This design was run with modified .lib files in place of the original ASAP7 PDK's. Gate delays, capacitances and power were changed (see the excerpt below), so these are not the results of the original ASAP7. The PDK's .lef, .gds and wire RC files are unchanged.

==> src/rtl/mips_multicycle_controller.sv <==
// Multi-cycle sequencer for the MIPS datapath: walks each instruction through
// FETCH/DECODE/EXEC/MEM/WB and gates commit strobes to the final cycle(s).
module mips_multicycle_controller #(
  parameter int MEM_TIMEOUT = 16,
  parameter int COUNT_WIDTH = 32
) (
  input  logic                   clk,
  input  logic                   reset,
  input  logic                   run,
  input  logic [5:0]             OpCode,
  input  logic [5:0]             funct,
  input  logic                   mem_ready,
  output logic                   RegDst,
  output logic                   Jump,
  output logic                   Branch,
  output logic                   MemRead,
  output logic                   MemToReg,
  output logic                   MemWrite,
  output logic                   ALUSrc,
  output logic                   RegWrite,
  output logic                   Link,
  output logic                   JR,
  output logic                   PC_en,
  output logic [3:0]             ALU_opcode,
  output logic                   instr_done,
  output logic [COUNT_WIDTH-1:0] instr_count,
  output logic                   trap,
  output logic [1:0]             trap_cause,
  output logic [2:0]             state_o
);

  typedef enum logic [2:0] {
    S_FETCH  = 3'd0,
    S_DECODE = 3'd1,
    S_EXEC   = 3'd2,
    S_MEM    = 3'd3,
    S_WB     = 3'd4,
    S_TRAP   = 3'd5
  } state_t;

  typedef enum logic [3:0] {
    I_ADD, I_SUB, I_AND, I_OR, I_SLT, I_JR,
    I_LW, I_SW, I_BEQ, I_ADDI, I_J, I_JAL, I_ILL
  } instr_t;

  localparam int WAIT_W = (MEM_TIMEOUT > 1) ? $clog2(MEM_TIMEOUT) : 1;
  localparam logic [WAIT_W-1:0] WAIT_LAST = WAIT_W'(MEM_TIMEOUT - 1);

  state_t            state;
  instr_t            instr;
  logic [5:0]        op_q;
  logic [5:0]        funct_q;
  logic [WAIT_W-1:0] wait_cnt;

  // Decode only the captured fields so outputs ignore OpCode changes mid-instruction.
  always_comb begin
    // NOTE: every always_comb output gets a default first so no path infers a latch.
    instr = I_ILL;
    case (op_q)
      6'h00: begin
        case (funct_q)
          6'h20:   instr = I_ADD;
          6'h22:   instr = I_SUB;
          6'h24:   instr = I_AND;
          6'h25:   instr = I_OR;
          6'h2A:   instr = I_SLT;
          6'h08:   instr = I_JR;
          default: instr = I_ILL;
        endcase
      end
      6'h23:   instr = I_LW;
      6'h2B:   instr = I_SW;
      6'h04:   instr = I_BEQ;
      6'h08:   instr = I_ADDI;
      6'h02:   instr = I_J;
      6'h03:   instr = I_JAL;
      default: instr = I_ILL;
    endcase
  end

  always_comb begin
    RegDst     = 1'b0;
    Jump       = 1'b0;
    Branch     = 1'b0;
    MemRead    = 1'b0;
    MemToReg   = 1'b0;
    MemWrite   = 1'b0;
    ALUSrc     = 1'b0;
    RegWrite   = 1'b0;
    Link       = 1'b0;
    JR         = 1'b0;
    PC_en      = 1'b0;
    ALU_opcode = 4'b0010;

    if (state inside {S_DECODE, S_EXEC, S_MEM, S_WB}) begin
      case (instr)
        I_ADD:  RegDst = 1'b1;
        I_SUB:  begin RegDst = 1'b1; ALU_opcode = 4'b0110; end
        I_AND:  begin RegDst = 1'b1; ALU_opcode = 4'b0000; end
        I_OR:   begin RegDst = 1'b1; ALU_opcode = 4'b0001; end
        I_SLT:  begin RegDst = 1'b1; ALU_opcode = 4'b0111; end
        I_JR:   begin RegDst = 1'b1; JR = 1'b1; end
        I_LW:   begin ALUSrc = 1'b1; MemToReg = 1'b1; end
        I_SW:   ALUSrc = 1'b1;
        I_BEQ:  begin Branch = 1'b1; ALU_opcode = 4'b0110; end
        I_ADDI: ALUSrc = 1'b1;
        I_J:    Jump = 1'b1;
        I_JAL:  begin Jump = 1'b1; Link = 1'b1; end
        default: ;
      endcase
    end

    case (state)
      S_EXEC: begin
        if (instr inside {I_J, I_JAL, I_JR, I_BEQ}) begin
          PC_en    = 1'b1;
          RegWrite = (instr == I_JAL);
        end
      end
      S_MEM: begin
        MemRead  = (instr == I_LW);
        MemWrite = (instr == I_SW);
        PC_en    = mem_ready && (instr == I_SW);
      end
      S_WB: begin
        RegWrite = 1'b1;
        PC_en    = 1'b1;
        MemRead  = (instr == I_LW);
      end
      default: ;
    endcase

    instr_done = PC_en;
    trap       = (state == S_TRAP);
  end

  assign state_o = state;

  always_ff @(posedge clk or negedge reset) begin
    if (!reset) begin
      state       <= S_FETCH;
      op_q        <= '0;
      funct_q     <= '0;
      wait_cnt    <= '0;
      trap_cause  <= 2'b00;
      instr_count <= '0;
    end else begin
      // NOTE: sequential state uses non-blocking assignments so every register
      // samples pre-edge values regardless of statement order.
      case (state)
        S_FETCH: begin
          if (run) begin
            op_q    <= OpCode;
            funct_q <= funct;
            state   <= S_DECODE;
          end
        end
        S_DECODE: begin
          if (instr == I_ILL) begin
            state      <= S_TRAP;
            trap_cause <= 2'b01;
          end else begin
            state <= S_EXEC;
          end
        end
        S_EXEC: begin
          case (instr)
            I_J, I_JAL, I_JR, I_BEQ: state <= S_FETCH;
            I_LW, I_SW: begin
              state    <= S_MEM;
              wait_cnt <= '0;
            end
            default: state <= S_WB;
          endcase
        end
        S_MEM: begin
          // A ready response on the last allowed cycle still completes the access.
          if (mem_ready) begin
            state <= (instr == I_LW) ? S_WB : S_FETCH;
          end else if (MEM_TIMEOUT != 0 && wait_cnt == WAIT_LAST) begin
            state      <= S_TRAP;
            trap_cause <= 2'b10;
          end else begin
            wait_cnt <= wait_cnt + 1'b1;
          end
        end
        S_WB:    state <= S_FETCH;
        S_TRAP:  state <= S_TRAP;
        default: state <= S_FETCH;
      endcase

      if (instr_done) instr_count <= instr_count + 1'b1;
    end
  end

endmodule

==> config.mk <==
export PLATFORM = asap7
export DESIGN_NAME = mips_multicycle_controller
export DESIGN_NICKNAME = d
export VERILOG_FILES = /design/src/rtl/mips_multicycle_controller.sv
export SDC_FILE = /design/constraint.sdc
export NUM_CORES = 1
export LEC_CHECK = 0
export BUFFER_PORTS_ARGS = -buffer_cell BUFx2_ASAP7_75t_R
export CAP_MARGIN = 20
export CORE_MARGIN = 1
export CORE_UTILIZATION = 51
export CORNER = TC
export DETAILED_ROUTE_END_ITERATION = 6
export PLACE_DENSITY = 0.75
export SLEW_MARGIN = 20
export SYNTH_ARGS = -nofsm -noshare
export SYNTH_HDL_FRONTEND = slang
export SYNTH_SLANG_ARGS = --single-unit
export TC_NLDM_LIB_FILES = /design/modified/asap7sc7p5t_AO_RVT_TT_nldm_211120.lib /design/modified/asap7sc7p5t_INVBUF_RVT_TT_nldm_220122.lib /design/modified/asap7sc7p5t_OA_RVT_TT_nldm_211120.lib /design/modified/asap7sc7p5t_SIMPLE_RVT_TT_nldm_211120.lib /design/modified/asap7sc7p5t_SEQ_RVT_TT_nldm_220123.lib
==> constraint.sdc <==
# times in ps, capacitances in fF
create_clock -name clk -period 430 [get_ports clk]
set_input_delay 86 -clock clk [delete_from_list [all_inputs] [get_ports clk]]
set_output_delay 86 -clock clk [all_outputs]
set_load 0.5 [all_outputs]
==> asap7_excerpts/config.mk <==
# Some lines of asap7/config.mk
# A value set with ?= is a default, which the design's own settings replace.
export DONT_USE_CELLS          = *x1p*_ASAP7* *xp*_ASAP7*
export DONT_USE_CELLS          += SDF* ICG*
export MIN_ROUTING_LAYER       ?= M2
export MIN_CLK_ROUTING_LAYER   ?= M4
export MAX_ROUTING_LAYER       ?= M7
==> asap7_excerpts/tech.lef <==
# Some lines of asap7/lef/asap7_tech_1x_201209.lef
LAYER M1
  TYPE ROUTING ;
  DIRECTION VERTICAL ;
  PITCH 0.036 ;
  WIDTH 0.018 ;
END M1
LAYER M2
  TYPE ROUTING ;
  DIRECTION HORIZONTAL ;
  WIDTH 0.018 ;
  PITCH 0.045 0.036 ;
END M2
LAYER M3
  TYPE ROUTING ;
  DIRECTION VERTICAL ;
  PITCH 0.036 ;
  WIDTH 0.018 ;
END M3
LAYER M4
  TYPE ROUTING ;
  DIRECTION HORIZONTAL ;
  PITCH 0.048 ;
  WIDTH 0.024 ;
END M4
LAYER M5
  TYPE ROUTING ;
  DIRECTION VERTICAL ;
  PITCH 0.048 ;
  WIDTH 0.024 ;
END M5
LAYER M6
  TYPE ROUTING ;
  DIRECTION HORIZONTAL ;
  PITCH 0.064 ;
  WIDTH 0.032 ;
END M6
LAYER M7
  TYPE ROUTING ;
  DIRECTION VERTICAL ;
  PITCH 0.064 ;
  WIDTH 0.032 ;
  TYPE ROUTING ;
  DIRECTION VERTICAL ;
END M7
# Some lines of asap7/lef/asap7sc7p5t_28_R_1x_220121a.lef
SITE asap7sc7p5t
  CLASS CORE ;
  SIZE 0.054 BY 0.270 ;
END asap7sc7p5t
==> asap7_excerpts/setRC.tcl <==
# Some lines of asap7/setRC.tcl
# kohm/um and fF/um, for estimates until the routed wires are extracted.
set_layer_rc -layer M2 -resistance 4.62311E-02 -capacitance 1.84542E-01
set_layer_rc -layer M3 -resistance 3.63251E-02 -capacitance 1.53955E-01
set_layer_rc -layer M4 -resistance 2.03083E-02 -capacitance 1.89434E-01
set_layer_rc -layer M5 -resistance 1.93005E-02 -capacitance 1.71593E-01
set_layer_rc -layer M6 -resistance 1.18619E-02 -capacitance 1.76146E-01
set_layer_rc -layer M7 -resistance 1.25311E-02 -capacitance 1.47030E-01
set_wire_rc -signal -resistance 3.23151E-02 -capacitance 1.73323E-01
set_wire_rc -clock -resistance 5.13971E-02 -capacitance 1.44549E-01
==> asap7_excerpts/modified/cells.lib <==
/* modified .lib (not the original values) */
/* An excerpt, not the whole library; the values are the modified ones that the flow read. It holds,
   for a selection of cell families, the type with the most instances after synthesis of run 1. It
   also covers part of the worst setup path after synthesis of run 1. Delay tables are given for
   some arcs of that path, cut to the rows and columns near its slews and loads. Where several
   tables fit an arc's edges, the slowest sets its delay; tables that set no delay on this path are
   left out. The other tables are samples, cut to their first index points. All files have the units
   and conditions of the first. Other cells, attributes and tables are omitted. */
/* /design/modified/asap7sc7p5t_AO_RVT_TT_nldm_211120.lib (modified) */
library (asap7sc7p5t_AO_RVT_TT_nldm_211120) {
  delay_model : table_lookup;
  capacitive_load_unit (1,ff);
  leakage_power_unit : "1pW";
  time_unit : "1ps";
  voltage_unit : "1V";
  input_threshold_pct_fall : 50;
  input_threshold_pct_rise : 50;
  nom_voltage : 0.7;
  output_threshold_pct_fall : 50;
  output_threshold_pct_rise : 50;
  slew_lower_threshold_pct_fall : 10;
  slew_lower_threshold_pct_rise : 10;
  slew_upper_threshold_pct_fall : 90;
  slew_upper_threshold_pct_rise : 90;
  lu_table_template (delay_template_7x7_x1) {
    variable_1 : input_net_transition;
    variable_2 : total_output_net_capacitance;
  }
  cell (AO21x1_ASAP7_75t_R) {
    area : 0.08748;
    leakage_power () {
      value : 311.826;
    }
    pin (Y) {
      direction : output;
      function : "(A1 * A2) + (B)";
      max_capacitance : 46.08;
    }
    pin (A1) {
      direction : input;
      capacitance : 0.461501;
      rise_capacitance : 0.461501;
      fall_capacitance : 0.454408;
    }
    pin (A2) {
      direction : input;
      capacitance : 0.473117;
      rise_capacitance : 0.473117;
      fall_capacitance : 0.472776;
    }
    pin (B) {
      direction : input;
      capacitance : 0.473712;
      rise_capacitance : 0.468543;
      fall_capacitance : 0.473712;
    }
  }
  cell (AOI221x1_ASAP7_75t_R) {
    area : 0.20412;
    pin (Y) {
      direction : output;
      function : "(!A1 * !B1 * !C) + (!A1 * !B2 * !C) + (!A2 * !B1 * !C) + (!A2 * !B2 * !C)";
      max_capacitance : 46.08;
      timing () {
        related_pin : "B2";
        timing_sense : negative_unate;
        timing_type : combinational;
        when : "(A1 * !A2 * B1 * !C)";
        cell_rise (delay_template_7x7_x1) {
          index_1 ("20, 40, 80");
          index_2 ("0.72, 1.44, 2.88");
          values ( \
            "15.8901, 19.7687, 27.3668", \
            "19.4015, 23.9502, 32.0191", \
            "24.1726, 29.9487, 39.723" \
          );
        }
      }
    }
    pin (A1) {
      direction : input;
      capacitance : 0.73229;
      rise_capacitance : 0.718423;
      fall_capacitance : 0.73229;
    }
    pin (A2) {
      direction : input;
      capacitance : 0.693433;
      rise_capacitance : 0.686233;
      fall_capacitance : 0.693433;
    }
    pin (B1) {
      direction : input;
      capacitance : 0.732027;
      rise_capacitance : 0.7217;
      fall_capacitance : 0.732027;
    }
    pin (B2) {
      direction : input;
      capacitance : 0.698117;
      rise_capacitance : 0.692967;
      fall_capacitance : 0.698117;
    }
    pin (C) {
      direction : input;
      capacitance : 0.721481;
      rise_capacitance : 0.721481;
      fall_capacitance : 0.72087;
    }
  }
}
/* /design/modified/asap7sc7p5t_INVBUF_RVT_TT_nldm_220122.lib (modified) */
library (asap7sc7p5t_INVBUF_RVT_TT_nldm_211120) {
  lu_table_template (delay_template_7x7_x1) {
    variable_1 : input_net_transition;
    variable_2 : total_output_net_capacitance;
  }
  power_lut_template (power_template_7x7_x1) {
    variable_1 : input_transition_time;
    variable_2 : total_output_net_capacitance;
  }
  cell (BUFx2_ASAP7_75t_R) {
    area : 0.0729;
    leakage_power () {
      value : 189.632;
    }
    pin (Y) {
      direction : output;
      function : "A";
      max_capacitance : 92.16;
      timing () {
        related_pin : "A";
        timing_sense : positive_unate;
        timing_type : combinational;
        cell_rise (delay_template_7x7_x1) {
          index_1 ("5, 10, 20, 40");
          index_2 ("1.44, 2.88, 5.76");
          values ( \
            "17.4819, 20.9046, 27.0723", \
            "19.317, 22.6678, 28.9485", \
            "22.6519, 26.0253, 32.1658", \
            "28.1817, 31.6608, 37.8654" \
          );
        }
      }
    }
    pin (A) {
      direction : input;
      capacitance : 0.45948;
      rise_capacitance : 0.45948;
      fall_capacitance : 0.459438;
    }
  }
  cell (INVx1_ASAP7_75t_R) {
    area : 0.04374;
    leakage_power () {
      value : 65.4833;
    }
    pin (Y) {
      direction : output;
      function : "!A";
      max_capacitance : 46.08;
      timing () {
        related_pin : "A";
        timing_sense : negative_unate;
        timing_type : combinational;
        cell_rise (delay_template_7x7_x1) {
          index_1 ("20, 40");
          index_2 ("0.72, 1.44");
          values ( \
            "15.419, 20.3072", \
            "20.8676, 27.5291" \
          );
        }
      }
      internal_power () {
        related_pin : "A";
        rise_power (power_template_7x7_x1) {
          index_1 ("5, 10");
          index_2 ("0.72, 1.44, 2.88");
          values ( \
            "0.105771, 0.108539, 0.110408", \
            "0.101126, 0.103737, 0.104537" \
          );
        }
      }
    }
    pin (A) {
      direction : input;
      capacitance : 0.495942;
      rise_capacitance : 0.495942;
      fall_capacitance : 0.495718;
    }
  }
}
/* /design/modified/asap7sc7p5t_OA_RVT_TT_nldm_211120.lib (modified) */
library (asap7sc7p5t_OA_RVT_TT_nldm_211120) {
  lu_table_template (delay_template_7x7_x1) {
    variable_1 : input_net_transition;
    variable_2 : total_output_net_capacitance;
  }
  cell (OA211x2_ASAP7_75t_R) {
    area : 0.11664;
    pin (Y) {
      direction : output;
      function : "(A1 * B * C) + (A2 * B * C)";
      max_capacitance : 92.16;
      timing () {
        related_pin : "A1";
        timing_sense : positive_unate;
        timing_type : combinational;
        cell_fall (delay_template_7x7_x1) {
          index_1 ("20, 40");
          index_2 ("1.44, 2.88");
          values ( \
            "52.517, 58.4065", \
            "59.9187, 65.7318" \
          );
        }
      }
    }
    pin (A1) {
      direction : input;
      capacitance : 0.414878;
      rise_capacitance : 0.410655;
      fall_capacitance : 0.414878;
    }
    pin (A2) {
      direction : input;
      capacitance : 0.439372;
      rise_capacitance : 0.439153;
      fall_capacitance : 0.439372;
    }
    pin (B) {
      direction : input;
      capacitance : 0.33474;
      rise_capacitance : 0.33474;
      fall_capacitance : 0.329417;
    }
    pin (C) {
      direction : input;
      capacitance : 0.343786;
      rise_capacitance : 0.343786;
      fall_capacitance : 0.336478;
    }
  }
  cell (OAI21x1_ASAP7_75t_R) {
    area : 0.11664;
    leakage_power () {
      value : 204.524;
    }
    pin (Y) {
      direction : output;
      function : "(!A1 * !A2) + (!B)";
      max_capacitance : 46.08;
    }
    pin (A1) {
      direction : input;
      capacitance : 0.94554;
      rise_capacitance : 0.94554;
      fall_capacitance : 0.932493;
    }
    pin (A2) {
      direction : input;
      capacitance : 0.809622;
      rise_capacitance : 0.809622;
      fall_capacitance : 0.809559;
    }
    pin (B) {
      direction : input;
      capacitance : 1.06309;
      rise_capacitance : 1.06127;
      fall_capacitance : 1.06309;
    }
  }
}
/* /design/modified/asap7sc7p5t_SIMPLE_RVT_TT_nldm_211120.lib (modified) */
library (asap7sc7p5t_SIMPLE_RVT_TT_nldm_211120) {
  lu_table_template (delay_template_7x7_x1) {
    variable_1 : input_net_transition;
    variable_2 : total_output_net_capacitance;
  }
  power_lut_template (power_template_7x7_x1) {
    variable_1 : input_transition_time;
    variable_2 : total_output_net_capacitance;
  }
  cell (AND2x2_ASAP7_75t_R) {
    area : 0.08748;
    leakage_power () {
      value : 235.164;
    }
    pin (Y) {
      direction : output;
      function : "(A * B)";
      max_capacitance : 92.16;
    }
    pin (A) {
      direction : input;
      capacitance : 0.531659;
      rise_capacitance : 0.531659;
      fall_capacitance : 0.517113;
    }
    pin (B) {
      direction : input;
      capacitance : 0.578954;
      rise_capacitance : 0.578627;
      fall_capacitance : 0.578954;
    }
  }
  cell (AND5x1_ASAP7_75t_R) {
    area : 0.11664;
    pin (Y) {
      direction : output;
      function : "(A * B * C * D * E)";
      max_capacitance : 368.64;
      timing () {
        related_pin : "B";
        timing_sense : positive_unate;
        timing_type : combinational;
        cell_rise (delay_template_7x7_x1) {
          index_1 ("20, 40");
          index_2 ("5.76, 11.52");
          values ( \
            "61.768, 85.7714", \
            "66.293, 90.3105" \
          );
        }
      }
    }
    pin (A) {
      direction : input;
      capacitance : 0.566999;
      rise_capacitance : 0.564897;
      fall_capacitance : 0.566999;
    }
    pin (B) {
      direction : input;
      capacitance : 0.514428;
      rise_capacitance : 0.514428;
      fall_capacitance : 0.502678;
    }
    pin (C) {
      direction : input;
      capacitance : 0.513407;
      rise_capacitance : 0.513407;
      fall_capacitance : 0.500375;
    }
    pin (D) {
      direction : input;
      capacitance : 0.51499;
      rise_capacitance : 0.51499;
      fall_capacitance : 0.500794;
    }
    pin (E) {
      direction : input;
      capacitance : 0.555526;
      rise_capacitance : 0.555526;
      fall_capacitance : 0.540227;
    }
  }
  cell (NAND2x1_ASAP7_75t_R) {
    area : 0.08748;
    leakage_power () {
      value : 135.941;
    }
    pin (Y) {
      direction : output;
      function : "(!A) + (!B)";
      max_capacitance : 46.08;
      timing () {
        related_pin : "B";
        timing_sense : negative_unate;
        timing_type : combinational;
        cell_fall (delay_template_7x7_x1) {
          index_1 ("10, 20, 40, 80");
          index_2 ("2.88, 5.76, 11.52");
          values ( \
            "17.874, 28.1473, 48.486", \
            "22.0047, 32.2221, 52.5492", \
            "28.7272, 40.6158, 61.1754", \
            "37.2253, 53.3834, 77.882" \
          );
        }
      }
    }
    pin (A) {
      direction : input;
      capacitance : 1.0793;
      rise_capacitance : 1.0793;
      fall_capacitance : 1.03983;
    }
    pin (B) {
      direction : input;
      capacitance : 1.07946;
      rise_capacitance : 1.07784;
      fall_capacitance : 1.07946;
    }
  }
  cell (NOR2x1_ASAP7_75t_R) {
    area : 0.08748;
    leakage_power () {
      value : 101.758;
    }
    pin (Y) {
      direction : output;
      function : "(!A * !B)";
      max_capacitance : 46.08;
      timing () {
        related_pin : "A";
        timing_sense : negative_unate;
        timing_type : combinational;
        cell_rise (delay_template_7x7_x1) {
          index_1 ("5, 10, 20");
          index_2 ("0.72, 1.44, 2.88");
          values ( \
            "9.21118, 11.9957, 17.4812", \
            "10.7035, 13.51, 19.024", \
            "13.0728, 16.1957, 21.7393" \
          );
        }
      }
    }
    pin (A) {
      direction : input;
      capacitance : 1.14155;
      rise_capacitance : 1.09867;
      fall_capacitance : 1.14155;
    }
    pin (B) {
      direction : input;
      capacitance : 1.15959;
      rise_capacitance : 1.15959;
      fall_capacitance : 1.15677;
    }
  }
  cell (OR3x1_ASAP7_75t_R) {
    area : 0.08748;
    leakage_power () {
      value : 143.24;
    }
    pin (Y) {
      direction : output;
      function : "(A) + (B) + (C)";
      max_capacitance : 46.08;
      timing () {
        related_pin : "A";
        timing_sense : positive_unate;
        timing_type : combinational;
        cell_rise (delay_template_7x7_x1) {
          index_1 ("5, 10, 20");
          index_2 ("0.72, 1.44, 2.88");
          values ( \
            "13.4377, 16.5286, 22.4025", \
            "15.1302, 18.2152, 24.0984", \
            "18.034, 21.1265, 27.0161" \
          );
        }
      }
    }
    pin (A) {
      direction : input;
      capacitance : 0.573764;
      rise_capacitance : 0.573764;
      fall_capacitance : 0.57173;
    }
    pin (B) {
      direction : input;
      capacitance : 0.53647;
      rise_capacitance : 0.525491;
      fall_capacitance : 0.53647;
    }
    pin (C) {
      direction : input;
      capacitance : 0.536748;
      rise_capacitance : 0.524744;
      fall_capacitance : 0.536748;
    }
  }
  cell (TIEHIx1_ASAP7_75t_R) {
    area : 0.04374;
    leakage_power () {
      value : 1.64845;
    }
    pin (H) {
      direction : output;
      function : "1";
    }
  }
  cell (XNOR2x2_ASAP7_75t_R) {
    area : 0.16038;
    leakage_power () {
      value : 399.748;
    }
    pin (Y) {
      direction : output;
      function : "(A * B) + (!A * !B)";
      max_capacitance : 92.16;
      timing () {
        related_pin : "A";
        timing_sense : positive_unate;
        timing_type : combinational;
        when : "B";
        cell_rise (delay_template_7x7_x1) {
          index_1 ("5, 10");
          index_2 ("1.44, 2.88, 5.76");
          values ( \
            "23.4613, 27.4207, 34.2203", \
            "24.6983, 28.6572, 35.4582" \
          );
        }
      }
      internal_power () {
        related_pin : "B";
        when : "!A";
        rise_power (power_template_7x7_x1) {
          index_1 ("5, 10");
          index_2 ("1.44, 2.88, 5.76");
          values ( \
            "0.430928, 0.437826, 0.444603", \
            "0.427444, 0.434056, 0.440585" \
          );
        }
      }
    }
    pin (A) {
      direction : input;
      capacitance : 0.807304;
      rise_capacitance : 0.803766;
      fall_capacitance : 0.807304;
    }
    pin (B) {
      direction : input;
      capacitance : 0.780489;
      rise_capacitance : 0.780489;
      fall_capacitance : 0.693689;
    }
  }
}
/* /design/modified/asap7sc7p5t_SEQ_RVT_TT_nldm_220123.lib (modified) */
library (asap7sc7p5t_SEQ_RVT_TT_nldm_220123) {
  lu_table_template (delay_template_7x7) {
    variable_1 : input_net_transition;
    variable_2 : total_output_net_capacitance;
  }
  power_lut_template (passive_power_template_7x1) {
    variable_1 : input_transition_time;
  }
  cell (DFFASRHQNx1_ASAP7_75t_R) {
    area : 0.37908;
    leakage_power () {
      value : 481.887;
    }
    pin (QN) {
      direction : output;
      function : "IQN";
      max_capacitance : 46.08;
      timing () {
        related_pin : "CLK";
        timing_sense : non_unate;
        timing_type : rising_edge;
        cell_rise (delay_template_7x7) {
          index_1 ("5, 10, 20");
          index_2 ("0.72, 1.44");
          values ( \
            "50.2603, 55.3431", \
            "51.9505, 57.0317", \
            "55.2388, 60.3369" \
          );
        }
      }
    }
    pin (CLK) {
      direction : input;
      capacitance : 0.449012;
      rise_capacitance : 0.449012;
      fall_capacitance : 0.447263;
      internal_power () {
        when : "(!D * !RESETN * !SETN * !QN)";
        rise_power (passive_power_template_7x1) {
          index_1 ("5, 10");
          values ( \
            "0.218951, 0.216569" \
          );
        }
      }
    }
    pin (D) {
      direction : input;
      capacitance : 0.544829;
      rise_capacitance : 0.544829;
      fall_capacitance : 0.541992;
    }
    pin (RESETN) {
      direction : input;
      capacitance : 0.717596;
      rise_capacitance : 0.717596;
      fall_capacitance : 0.715204;
    }
    pin (SETN) {
      direction : input;
      capacitance : 1.04707;
      rise_capacitance : 1.04492;
      fall_capacitance : 1.04707;
    }
    ff (IQN,IQNN) {
      clear : "!SETN";
      clocked_on : "CLK";
      next_state : "!D";
      preset : "!RESETN";
    }
  }
}
Results with the modified .lib:
## Cells and area after synthesis of run 1, for the excerpt's cell types

Cells by type:

| cell type | count | area (sq um) |
|---|---|---|
| INVx1 | 54 | 2.362 |
| DFFASRHQNx1 | 53 | 20.091 |
| XNOR2x2 | 26 | 4.170 |
| AO21x1 | 25 | 2.187 |
| NOR2x1 | 22 | 1.925 |
| OR3x1 | 22 | 1.925 |
| AND2x2 | 18 | 1.575 |
| BUFx2 | 18 | 1.312 |
| OAI21x1 | 8 | 0.933 |
| NAND2x1 | 8 | 0.700 |
| OA211x2 | 4 | 0.467 |
| AND5x1 | 2 | 0.233 |
| AOI221x1 | 1 | 0.204 |
| TIEHIx1 | 1 | 0.044 |
| other types (17) | 79 | 8.631 |
| all cells | 341 | 46.758 |

## Slew, load and delay along the worst setup path after synthesis of run 1

Ideal clock, no wire load.

| launch | value |
|---|---|
| path type | flip-flop to output port |
| clock arrival at the launching flip-flop | 0.0 ps |

Arcs:

| cell type | timing arc | edge in and out | input slew (ps) | output load (fF) | cell delay (ps) |
|---|---|---|---|---|---|
| DFFASRHQNx1 | CLK to QN | rise to rise | 0.0 | 0.46 | 46.7 |
| BUFx2 | A to Y | rise to rise | 16.2 | 4.58 | 28.4 |
| AND5x1 | B to Y | rise to rise | 24.4 | 2.24 | 48.1 |
| NAND2x1 | B to Y | rise to fall | 30.3 | 2.95 | 25.7 |
| OA211x2 | A1 to Y | fall to fall | 32.0 | 2.12 | 59.7 |
| AOI221x1 | B2 to Y | fall to rise | 26.7 | 1.15 | 19.5 |
| AOI211x1 | A2 to Y | rise to fall | 25.4 | 2.91 | 31.0 |
| BUFx3 | A to Y | fall to fall | 44.1 | 8.12 | 38.9 |
| INVx1 | A to Y | fall to rise | 23.9 | 0.96 | 18.2 |
| BUFx2 | A to Y | rise to rise | 20.4 | 0.50 | 20.6 |

| at the end point | value |
|---|---|
| data arrival time | 336.9 ps |
| data required time | 344.0 ps |
| slack | 7.1 ps |

Results with the modified .lib:
==> results of run 1 <==
-- final timing paths --
path | start | end | cells after the start
worst min register to register | trap_cause[1]$_DFFE_PN0P_ | trap_cause[1]$_DFFE_PN0P_ | 1
worst max register to register | op_q[1]$_DFFE_PN0P_ | instr_count[24]$_DFFE_PN0P_ | 11
worst max-delay path | op_q[1]$_DFFE_PN0P_ | ALU_opcode[2] | 9
worst min-delay path | reset | state_o[0]$_DFFE_PN0P_ | 1
max in group asynchronous | reset | instr_count[26]$_DFFE_PN0P_ | 3
min in group clk | funct[4] | funct_q[4]$_DFFE_PN0P_ | 2
-- cells by family after synthesis --
logic type | share of synthesized area
and+or+nand+nor | 0.2466
buffers and inverters | 0.08856
AOI/OAI and AO/OA | 0.1257
DFF | 0.4297
xor gates and xnor gates | 0.1076
other | 0.001871
-- final cells by class --
class                      count  area [sq um]
clock buffer                   7        0.5103
clock inverter                 1        0.1021
timing repair buffer         109         9.244
sequential                    53         20.09
tie                           54         2.362
tap                           70         2.041
multi-input combinational    209         22.61
inverter                      55         2.449
fill                         502         30.40
-- state kept, by name (all words and copies together), names as in the netlist --
signal and cells:
instr_count 32, funct_q 6, op_q 6, wait_cnt 4
state_o 3, trap_cause 2
-- synth_stat cells, drive strengths merged, types with 2 or more instances --
master | instances | area share
INV | 55 | 0.052
DFFASRHQN | 53 | 0.43
XNOR2 | 30 | 0.10
AO21 | 25 | 0.047
BUF | 22 | 0.037
NOR2 | 22 | 0.041
OR3 | 22 | 0.041
AND2 | 18 | 0.034
OR4 | 18 | 0.039
AND3 | 16 | 0.030
OR5 | 10 | 0.025
NAND2 | 8 | 0.015
OAI21 | 8 | 0.020
OA21 | 7 | 0.015
AND4 | 5 | 0.011
OA211 | 4 | 0.010
AOI211 | 3 | 0.011
AOI21 | 3 | 0.0075
OR2 | 3 | 0.0056
AND5 | 2 | 0.0050
-- per-layer routing --
layer	GRT usage	up-vias	part of all wire
M7	0	-	0
M5	0.02463	0	0.040
M1	-	1363	-
M6	0	0	0
M4	0.02794	42	0.096
M3	0.1661	200	0.50
M2	0.1783	1875	0.36
-- power breakdown --
part	total (W)	switching [W]	leakage (nW)	internal [W]
Clock	0.0000567	0.0000432	0.827	0.0000135
Combinational	0.00000968	0.00000720	74.1	0.00000240
Sequential	0.0000809	0	15.2	0.0000809
-- metrics by stage --
| step | power (W) | area [sq um] | hold WS (ps) | std cells | worst slack (ps) |
|---|---|---|---|---|---|
| 3_3_place_gp | 0.00009257 | 56.29 | 59.90 | 531 | 9.702 |
| 4_1_cts | 0.0001474 | 58.23 | 37.38 | 552 | -50.86 |
| 5_1_grt | 0.0001532 | 59.41 | 21.37 | 558 | -64.87 |
| 2_1_floorplan | 0.00008802 | 49.03 | 57.33 | 393 | 7.148 |
| 6_report | 0.0001473 | 59.41 | 24.66 | 558 | -51.90 |
| 3_5_place_dp | 0.00009261 | 56.29 | 61.23 | 531 | 6.817 |
-- repair_timing --
| item | in CTS | in global routing |
|---|---|---|
| pin swaps | 9 | 8 |
| hold endpoints to repair | 0 | 0 |
| setup buffers | 13 | 4 |
| hold buffers | 0 | 0 |
| cloned | 0 | 1 |
| setup endpoints to repair | 6 | 21 |
| gates resized for setup | 7 | 7 |
==> impl_metrics.csv, run 1 <==
group,metric,value,unit
timing,max_freq,2075,MHz
detailed_routing,wl_m4,87,um
synth,syn_area,46.76,sq um
finish,fin_nets,503,
global_route,grt_usage,0.08107,
floorplan,die_x,11.58,um
worst_setup_path,crit_path_frequent_cell,"BUFx3",
worst_setup_path,crit_family,"compound AO/OA/AOI/OAI gates",
detailed_routing,wl_per_cell,1.622,um
worst_setup_path,required,344,ps
worst_setup_path,path_class,"register to output pin",
global_route,grt_start_max_net_pins,54,
worst_setup_path,crit_arrival,396,ps
global_route,grt_pass1_vias,3339,
status,status,"complete, but fails checks",
placement,numPortBuffers,68,
worst_setup_path,cp_max_fo,4,
detailed_routing,drt-vias-per-instance,6.237,
worst_setup_path,critical_path.cell_chain,"BUFx3 > NAND2x2 > OR4x1 > OA211x2 > NAND2x1 > XNOR2x2 > AND3x1 > OA21x2 > BUFx3",
timing,worst_slack,-51.90,ps
power,p_per_area,2479,mW/mm^2
worst_setup_path,crit_buf_inv,2,
floorplan,initial_utilization,0.5206,
worst_setup_path,r2r_setup_slack,6,ps
synth,ys_warn_count,1,
finish,diodes,0,
worst_setup_path,crit_path_start_kind,"register",
detailed_routing,vias,3480,
synth,ys_async_sr_fraction,1.000,
clock_tree,cts_tree,"built",
timing,setup_violations,6,
min_path,holdCritPathClass,"input port to asynchronous set/reset pin",
detailed_routing,wirelength,905,um
detailed_routing,drc,0,
global_route,grt_pass1_wl,1466,um
timing,fin_crit_sh,1.121,
synth,synth_top_flop_cell,"DFFASRHQNx1",
floorplan,design.core.area,89.81,sq um
clock_tree,clk_pin_slew,46,ps
detailed_routing,antenna_left,0,
detailed_routing,wl_m3,453,um
timing,period_minus_slack,481.9,ps
global_route,grt-ovfl-total,0,
timing,skew,7.966,ps
floorplan,dieArea,134.0,sq um
clock_tree,cts.sinks,53,
finish,layout_commonest_cell,"BUFx2",
job,drv_cap,0,
detailed_routing,m2_length,328,um
floorplan,fp-row-count,35,
synth,synth-seq-cells,53,
synth,yosysUniqueCellTypes,31,
detailed_routing,dr.pass1.iters,3,
clock_tree,cts_buffers,5,
floorplan,io-pin-count,70,
synth,syn_inst,341,
timing,rsz0062_at_grt,"yes",
worst_setup_path,cp_slowest_cell,"DFFASRHQNx1",
timing,drv_slew,0,
synth,synth-seq-area-share,0.4297,
finish,mostFrequentLayoutCells,"69 x BUFx2, 53 x INVx1, 53 x DFFASRHQNx1, 53 x TIEHIx1, 43 x BUFx3",
timing,finalHoldViolations,0,
clock_tree,insertion_delay,59,ps
clock_tree,htree_levels,2,
worst_setup_path,end_kind,"output pin",
placement,dpl.hpwl,669.3,um
clock_tree,root_buffer,"BUFx2",
status,violations,"negative setup slack",
finish,utilization,0.6615,
finish,syn2layout_area_growth,27.07,%
synth,postSynthAreaPerCell,0.1371,sq um
timing,worst_pin_slew,86.69,ps
clock_tree,cts_buffer_depth,2,
timing,relSlewSlack,0.7291,
worst_setup_path,cp_slowest_stage_delay,72,ps
floorplan,die_h,11.58,um
power,p_leak,90.18,nW
timing,finalSetupTns,-195.4,ps
power,ir_drop,1.035,mV
finish,drive_gt1_frac,0.3709,
placement,place.gp.congestion,0.5530,
detailed_routing,drt-initial-drc-count,104,
Note: power is estimated with default switching activity, not from simulation.
==> inputs of run 2 (changes only) <==
Settings changed: SETUP_SLACK_MARGIN from default to 40.0.
Clock period 430 ps to 440 ps, I/O delays scaled along.
Results with the modified .lib:
==> run 2 against run 1 <==
- the run still ends with negative setup slack unresolved
- critical endpoint unchanged
- clock skew decreased by 1.1 ps
- register-to-register slack worse by 5 ps
- sequential power shrank 2%
- hold slack got worse by 4.8 ps
==> impl_metrics.csv, run 2 (synthesis results as in run 1) <==
group,metric,value,unit
finish,final_area,60.74,sq um
detailed_routing,vias,3525,
global_route,grt_usage,0.08354,
detailed_routing,wl_m4,77,um
detailed_routing,drt-vias-per-instance,6.272,
timing,period_minus_slack,490.4,ps
detailed_routing,wirelength,918,um
worst_setup_path,cp_max_fo,5,
timing,max_freq,2039,MHz
timing,relSlewSlack,0.7269,
clock_tree,htree_levels,2,
timing,setup_violations,6,
worst_setup_path,path_class,"register to output pin",
placement,place.gp.congestion,0.5679,
finish,diodes,0,
timing,fin_crit_sh,1.115,
global_route,grt_pass1_vias,3362,
finish,reg_top3,"instr_count x32, funct_q x6, op_q x6",
timing,drv_slew,0,
timing,finalSetupTns,-213.2,ps
placement,dpl.hpwl,661.4,um
floorplan,die_h,11.58,um
placement,placed_area,56.63,sq um
placement,numPortBuffers,68,
clock_tree,cts.sinks,53,
finish,top_register,"instr_count",
floorplan,design.core.area,89.81,sq um
floorplan,dieArea,134.0,sq um
clock_tree,insertion_delay,59,ps
detailed_routing,dr.pass1.iters,3,
floorplan,initial_utilization,0.5206,
clock_tree,cts_tree,"built",
timing,worst_slack,-50.41,ps
power,p_per_area,2392,mW/mm^2
finish,syn2layout_area_growth,29.90,%
detailed_routing,drt-initial-drc-count,107,
clock_tree,root_buffer,"BUFx2",
detailed_routing,drc,0,
finish,layout_commonest_cell,"BUFx2",
timing,hold_slack,19.90,ps
floorplan,die_x,11.58,um
worst_setup_path,crit_path_start_kind,"register",
timing,rsz0062_at_grt,"yes",
job,drv_cap,0,
floorplan,io-pin-count,70,
detailed_routing,wl_per_cell,1.633,um
timing,skew,6.877,ps
global_route,grt_pass1_wl,1504,um
clock_tree,cts_buffer_depth,2,
worst_setup_path,crit_arrival,402,ps
clock_tree,holdBufCountCts,0,
timing,finalHoldViolations,0,
worst_setup_path,required,352,ps
detailed_routing,wl_m3,467,um
timing,worst_pin_slew,87.40,ps
global_route,grt_start_max_net_pins,54,
status,status,"complete, but fails checks",
detailed_routing,top_signal_layer_used,"M5",
finish,fin_nets,508,
status,violations,"negative setup slack",
floorplan,fp-row-count,35,
global_route,grt-ovfl-total,0,
clock_tree,cts_buffers,5,
detailed_routing,antenna_left,0,
finish,largest_reg_flops,32,
detailed_routing,m2_length,328,um
power,p_leak,94.96,nW
min_path,holdCritPathClass,"input port to asynchronous set/reset pin",
worst_setup_path,end_kind,"output pin",
clock_tree,clk_pin_slew,49,ps
finish,drive_gt1_frac,0.3821,
finish,mostFrequentLayoutCells,"64 x BUFx2, 53 x INVx1, 53 x DFFASRHQNx1, 53 x TIEHIx1, 45 x BUFx3",
power,ir_drop,0.9811,mV
-- run 2: cell count changes in the layout (fill, tap and decap cells not counted), moves of 2 or more --
cell	before	now
AND2x4	1	3
BUFx6f	0	5
BUFx2	69	64
BUFx3	43	45
AND2x2	17	15
-- run 2: worst max-delay path, cell delays in order (launching register included) --
cell,delay [ps]
DFFASRHQNx1,82
XOR2x2,37
OR4x1,32
OA211x2,58
NAND2x1,26
XNOR2x2,40
AND3x1,17
OA21x2,33
BUFx3,18
-- run 2: repair_timing --
action                                  in CTS  in global routing
resized for setup                           21                  7
pin swaps                                   17                  7
cloned                                       3                  0
endpoints found under the setup margin      34                 43
setup buffers                               13                  5
-- run 2: worst paths after layout --
check	from	slack, ps	end	depth (start not counted)
max in group asynchronous	reset	323	op_q[1]$_DFFE_PN0P_	3
worst max register to register	op_q[3]$_DFFE_PN0P_	0.9	instr_count[24]$_DFFE_PN0P_	11
worst min register to register	trap_cause[1]$_DFFE_PN0P_	59	trap_cause[1]$_DFFE_PN0P_	1
worst min-delay path	reset	20	state_o[0]$_DFFE_PN0P_	1
min in group clk	OpCode[4]	39	op_q[4]$_DFFE_PN0P_	2
worst max-delay path	op_q[3]$_DFFE_PN0P_	-50	ALU_opcode[2]	8
-- run 2: stage by stage --
| step | utilization | instances | worst slack [ps] | power (W) |
|---|---|---|---|---|
| finish | 0.6763 | 562 | -50.41 | 0.0001453 |
| global route | 0.6763 | 562 | -62.69 | 0.0001505 |
| CTS | 0.6607 | 555 | -51.76 | 0.0001449 |
| detailed placement | 0.6305 | 532 | 12.48 | 0.00009034 |
| global placement | 0.6305 | 532 | 18.10 | 0.00009032 |
| floorplan | - | 393 | 32.95 | 0.00008602 |
-- run 2: where the power goes --
group	total, W	switching [W]	internal [W]
sequential	0.0000790	0	0.0000790
combinational	0.00000942	0.00000686	0.00000248
clock	0.0000568	0.0000453	0.0000115
-- run 2: cell type report --
cell class | instances | area (sq um)
Tap cell | 70 | 2.041
Multi-Input combinational cell | 209 | 22.98
Timing Repair Buffer | 114 | 10.25
Inverter | 55 | 2.435
Tie cell | 54 | 2.362
Sequential cell | 53 | 20.09
Clock inverter | 2 | 0.2187
Clock buffer | 5 | 0.3645
Fill cell | 494 | 29.07
-- run 2: layer usage --
| layer | up-vias | track usage |
|---|---|---|
| M7 | - | 0 |
| M6 | 0 | 0 |
| M5 | 0 | 0.02802 |
| M4 | 56 | 0.02646 |
| M3 | 189 | 0.1766 |
| M2 | 1908 | 0.1770 |
| M1 | 1372 | - |
==> inputs of run 3 (changes only) <==
Settings changed: CORE_ASPECT_RATIO from default to 1.25, CORE_UTILIZATION 51 to 52, CTS_BUF_LIST from default to BUFx8_ASAP7_75t_R, PLACE_DENSITY 0.75 to 0.77, RECOVER_POWER from default to 50.
Results with the modified .lib:
==> run 3 against run 2 <==
- the flow still finishes with violations (negative setup slack)
- clock power is 27% higher
- critical path depth unchanged
- flip-flop and latch count unchanged
- clock-buffer cell count did not move
- core utilization is 3.9 points higher
- highest routed layer unchanged
==> impl_metrics.csv, run 3 (synthesis results as in run 1) <==
group,metric,value,unit
detailed_routing,drt-vias-per-instance,6.281,
finish,syn2layout_area_growth,32.18,%
floorplan,io-pin-count,70,
status,status,"complete, but fails checks",
worst_setup_path,critical_path.cell_chain,"XOR2x2 > OR4x1 > OA211x2 > NAND2x1 > XNOR2x2 > AND3x1 > OA21x2 > BUFx3",
power,p_comb_frac,0.051,
finish,fin_nets,510,
power,p_per_area,2592,mW/mm^2
clock_tree,cts.sinks,53,
finish,top_register,"instr_count",
power,ir_drop,1.479,mV
timing,period_minus_slack,473.8,ps
power,netSwitchingPower,0.00004898,W
detailed_routing,antenna_left,0,
global_route,grt_start_max_net_pins,54,
timing,worst_pin_slew,238.5,ps
finish,reg_top3,"instr_count x32, funct_q x6, op_q x6",
detailed_routing,vias,3580,
finish,mostFrequentLayoutCells,"63 x BUFx2, 54 x INVx1, 53 x DFFASRHQNx1, 53 x TIEHIx1, 40 x BUFx3",
worst_setup_path,crit_family,"compound AO/OA/AOI/OAI gates",
detailed_routing,wl_per_cell,1.605,um
power,swShare,0.3057,
global_route,grt_pass1_vias,3457,
global_route,grt_usage,0.08397,
detailed_routing,wl_m4,106,um
power,p_leak,99.06,nW
floorplan,design.core.area,86.43,sq um
job,drv_cap,0,
clock_tree,insertion_delay,50,ps
timing,setup_violations,6,
worst_setup_path,crit_arrival,386,ps
placement,dpl.hpwl,653.5,um
placement,dp_cells,537,
finish,diodes,0,
worst_setup_path,reg2regPathDepth,11,
floorplan,fp-row-count,38,
clock_tree,root_buffer,"BUFx8",
timing,max_freq,2111,MHz
timing,fin_crit_sh,1.077,
worst_setup_path,worst-path-stages,8,
finish,layout_commonest_cell,"BUFx2",
worst_setup_path,cp_slowest_cell,"DFFASRHQNx1",
placement,numPortBuffers,68,
power,clkPwrFrac,0.449,
clock_tree,cts_buffer_depth,2,
power,p_int,0.0001111,W
detailed_routing,dr.pass1.iters,3,
placement,post-place-ws,12.62,ps
worst_setup_path,cp_max_fo,5,
clock_tree,cts_buffers,5,
worst_setup_path,cp_slowest_stage_delay,73,ps
clock_tree,clk_pin_slew,18,ps
timing,finalHoldViolations,0,
detailed_routing,drc,0,
worst_setup_path,end_kind,"output pin",
timing,worst_slack,-33.77,ps
floorplan,die_x,10.48,um
min_path,holdCritPathClass,"input port to register",
detailed_routing,m2_length,304,um
global_route,grt_pass1_wl,1492,um
worst_setup_path,crit_path_start_kind,"register",
worst_setup_path,path_class,"register to output pin",
global_route,grt-ovfl-total,0,
finish,fillers,423,
timing,drv_slew,0,
placement,place.gp.congestion,0.5723,
worst_setup_path,crit_buf_inv,1,
clock_tree,htree_levels,2,
floorplan,initial_utilization,0.5410,
power,seqPwrFrac,0.500,
finish,largest_reg_flops,32,
detailed_routing,wirelength,915,um
floorplan,die_h,12.60,um
status,violations,"negative setup slack",
detailed_routing,wl_m3,470,um
finish,stdcell_count,570,
finish,drive_gt1_frac,0.3866,
timing,rsz0062_at_grt,"yes",
detailed_routing,drt-initial-drc-count,98,
worst_setup_path,required,352,ps
power,finalPower,0.0001602,W
clock_tree,cts_tree,"built",
timing,relSlewSlack,0.2546,
floorplan,dieArea,132.1,sq um
min_path,hold_depth,2,
timing,skew,2.605,ps
==> run 3: power groups by stage <==
stage,registers [W],logic (W),clock network [W]
CTS,0.0000802,0.00000801,0.0000728
global placement,0.0000824,0.00000801,0
detailed placement,0.0000824,0.00000799,0
finish,0.0000801,0.00000818,0.0000719
floorplan,0.0000824,0.00000366,0
global route,0.0000801,0.00000900,0.0000764
==> run 3: path summary, 6_finish.rpt <==
path	to	start	slack [ps]
worst max-delay path	ALU_opcode[2]	op_q[5]$_DFFE_PN0P_	-34
worst min-delay path	funct_q[1]$_DFFE_PN0P_	funct[1]	56
worst max register to register	instr_count[24]$_DFFE_PN0P_	op_q[5]$_DFFE_PN0P_	-3
worst min register to register	trap_cause[1]$_DFFE_PN0P_	trap_cause[1]$_DFFE_PN0P_	63
max in group asynchronous	state_o[2]$_DFFE_PN0P_	reset	308
min in group asynchronous	instr_count[0]$_DFFE_PN0P_	reset	81
==> run 3: metrics by stage <==
| stage | area, sq um | util | TNS (ps) | hold WS (ps) |
|---|---|---|---|---|
| 2_1_floorplan | 49.50 | - | 0 | 57.33 |
| 3_3_place_gp | 56.72 | 0.6562 | 0 | 59.12 |
| 3_5_place_dp | 56.72 | 0.6562 | 0 | 62.06 |
| 4_1_cts | 60.11 | 0.6955 | -90.50 | 55.55 |
| 5_1_grt | 61.80 | 0.7151 | -206.5 | 54.83 |
| 6_report | 61.80 | 0.7151 | -102.6 | 56.41 |
==> run 3: repair_timing <==
action / CTS / global route
gates cloned: 3 / 0
resized for setup: 19 / 17
hold buffers: 0 / 0
setup buffers: 16 / 7
pin swaps: 15 / 9
setup endpoints to repair: 24 / 40
==> run 3: area by class of cell <==
cell class / count / area, sq um / share of cell area
Clock buffer: 5 / 0.8748 / 0.01415
Clock inverter: 2 / 0.1021 / 0.001651
Inverter: 55 / 2.435 / 0.03940
Multi-Input combinational cell: 209 / 23.04 / 0.3727
Sequential cell: 53 / 20.09 / 0.3251
Tap cell: 76 / 2.216 / 0.03586
Tie cell: 54 / 2.362 / 0.03822
Timing Repair Buffer: 116 / 10.69 / 0.1729
==> run 3: worst reg2reg max path, stage by stage (launching register included) <==
cell and delay, ps:
DFFASRHQNx1 73, XOR2x2 38, OR4x1 32, OA211x2 61, BUFx3 24, AOI221x1 18, AOI211x1 28, BUFx3 31
BUFx12f 20, BUFx12f 20, OR5x1 47, XNOR2x2 31
==> run 3: layer usage <==
metal	GRT usage	part of all wire	vias up
M7	0	0	-
M6	0	0	0
M5	0.02780	0.037	0
M4	0.03331	0.12	37
M3	0.1791	0.51	224
M2	0.1702	0.33	1942
M1	-	-	1377
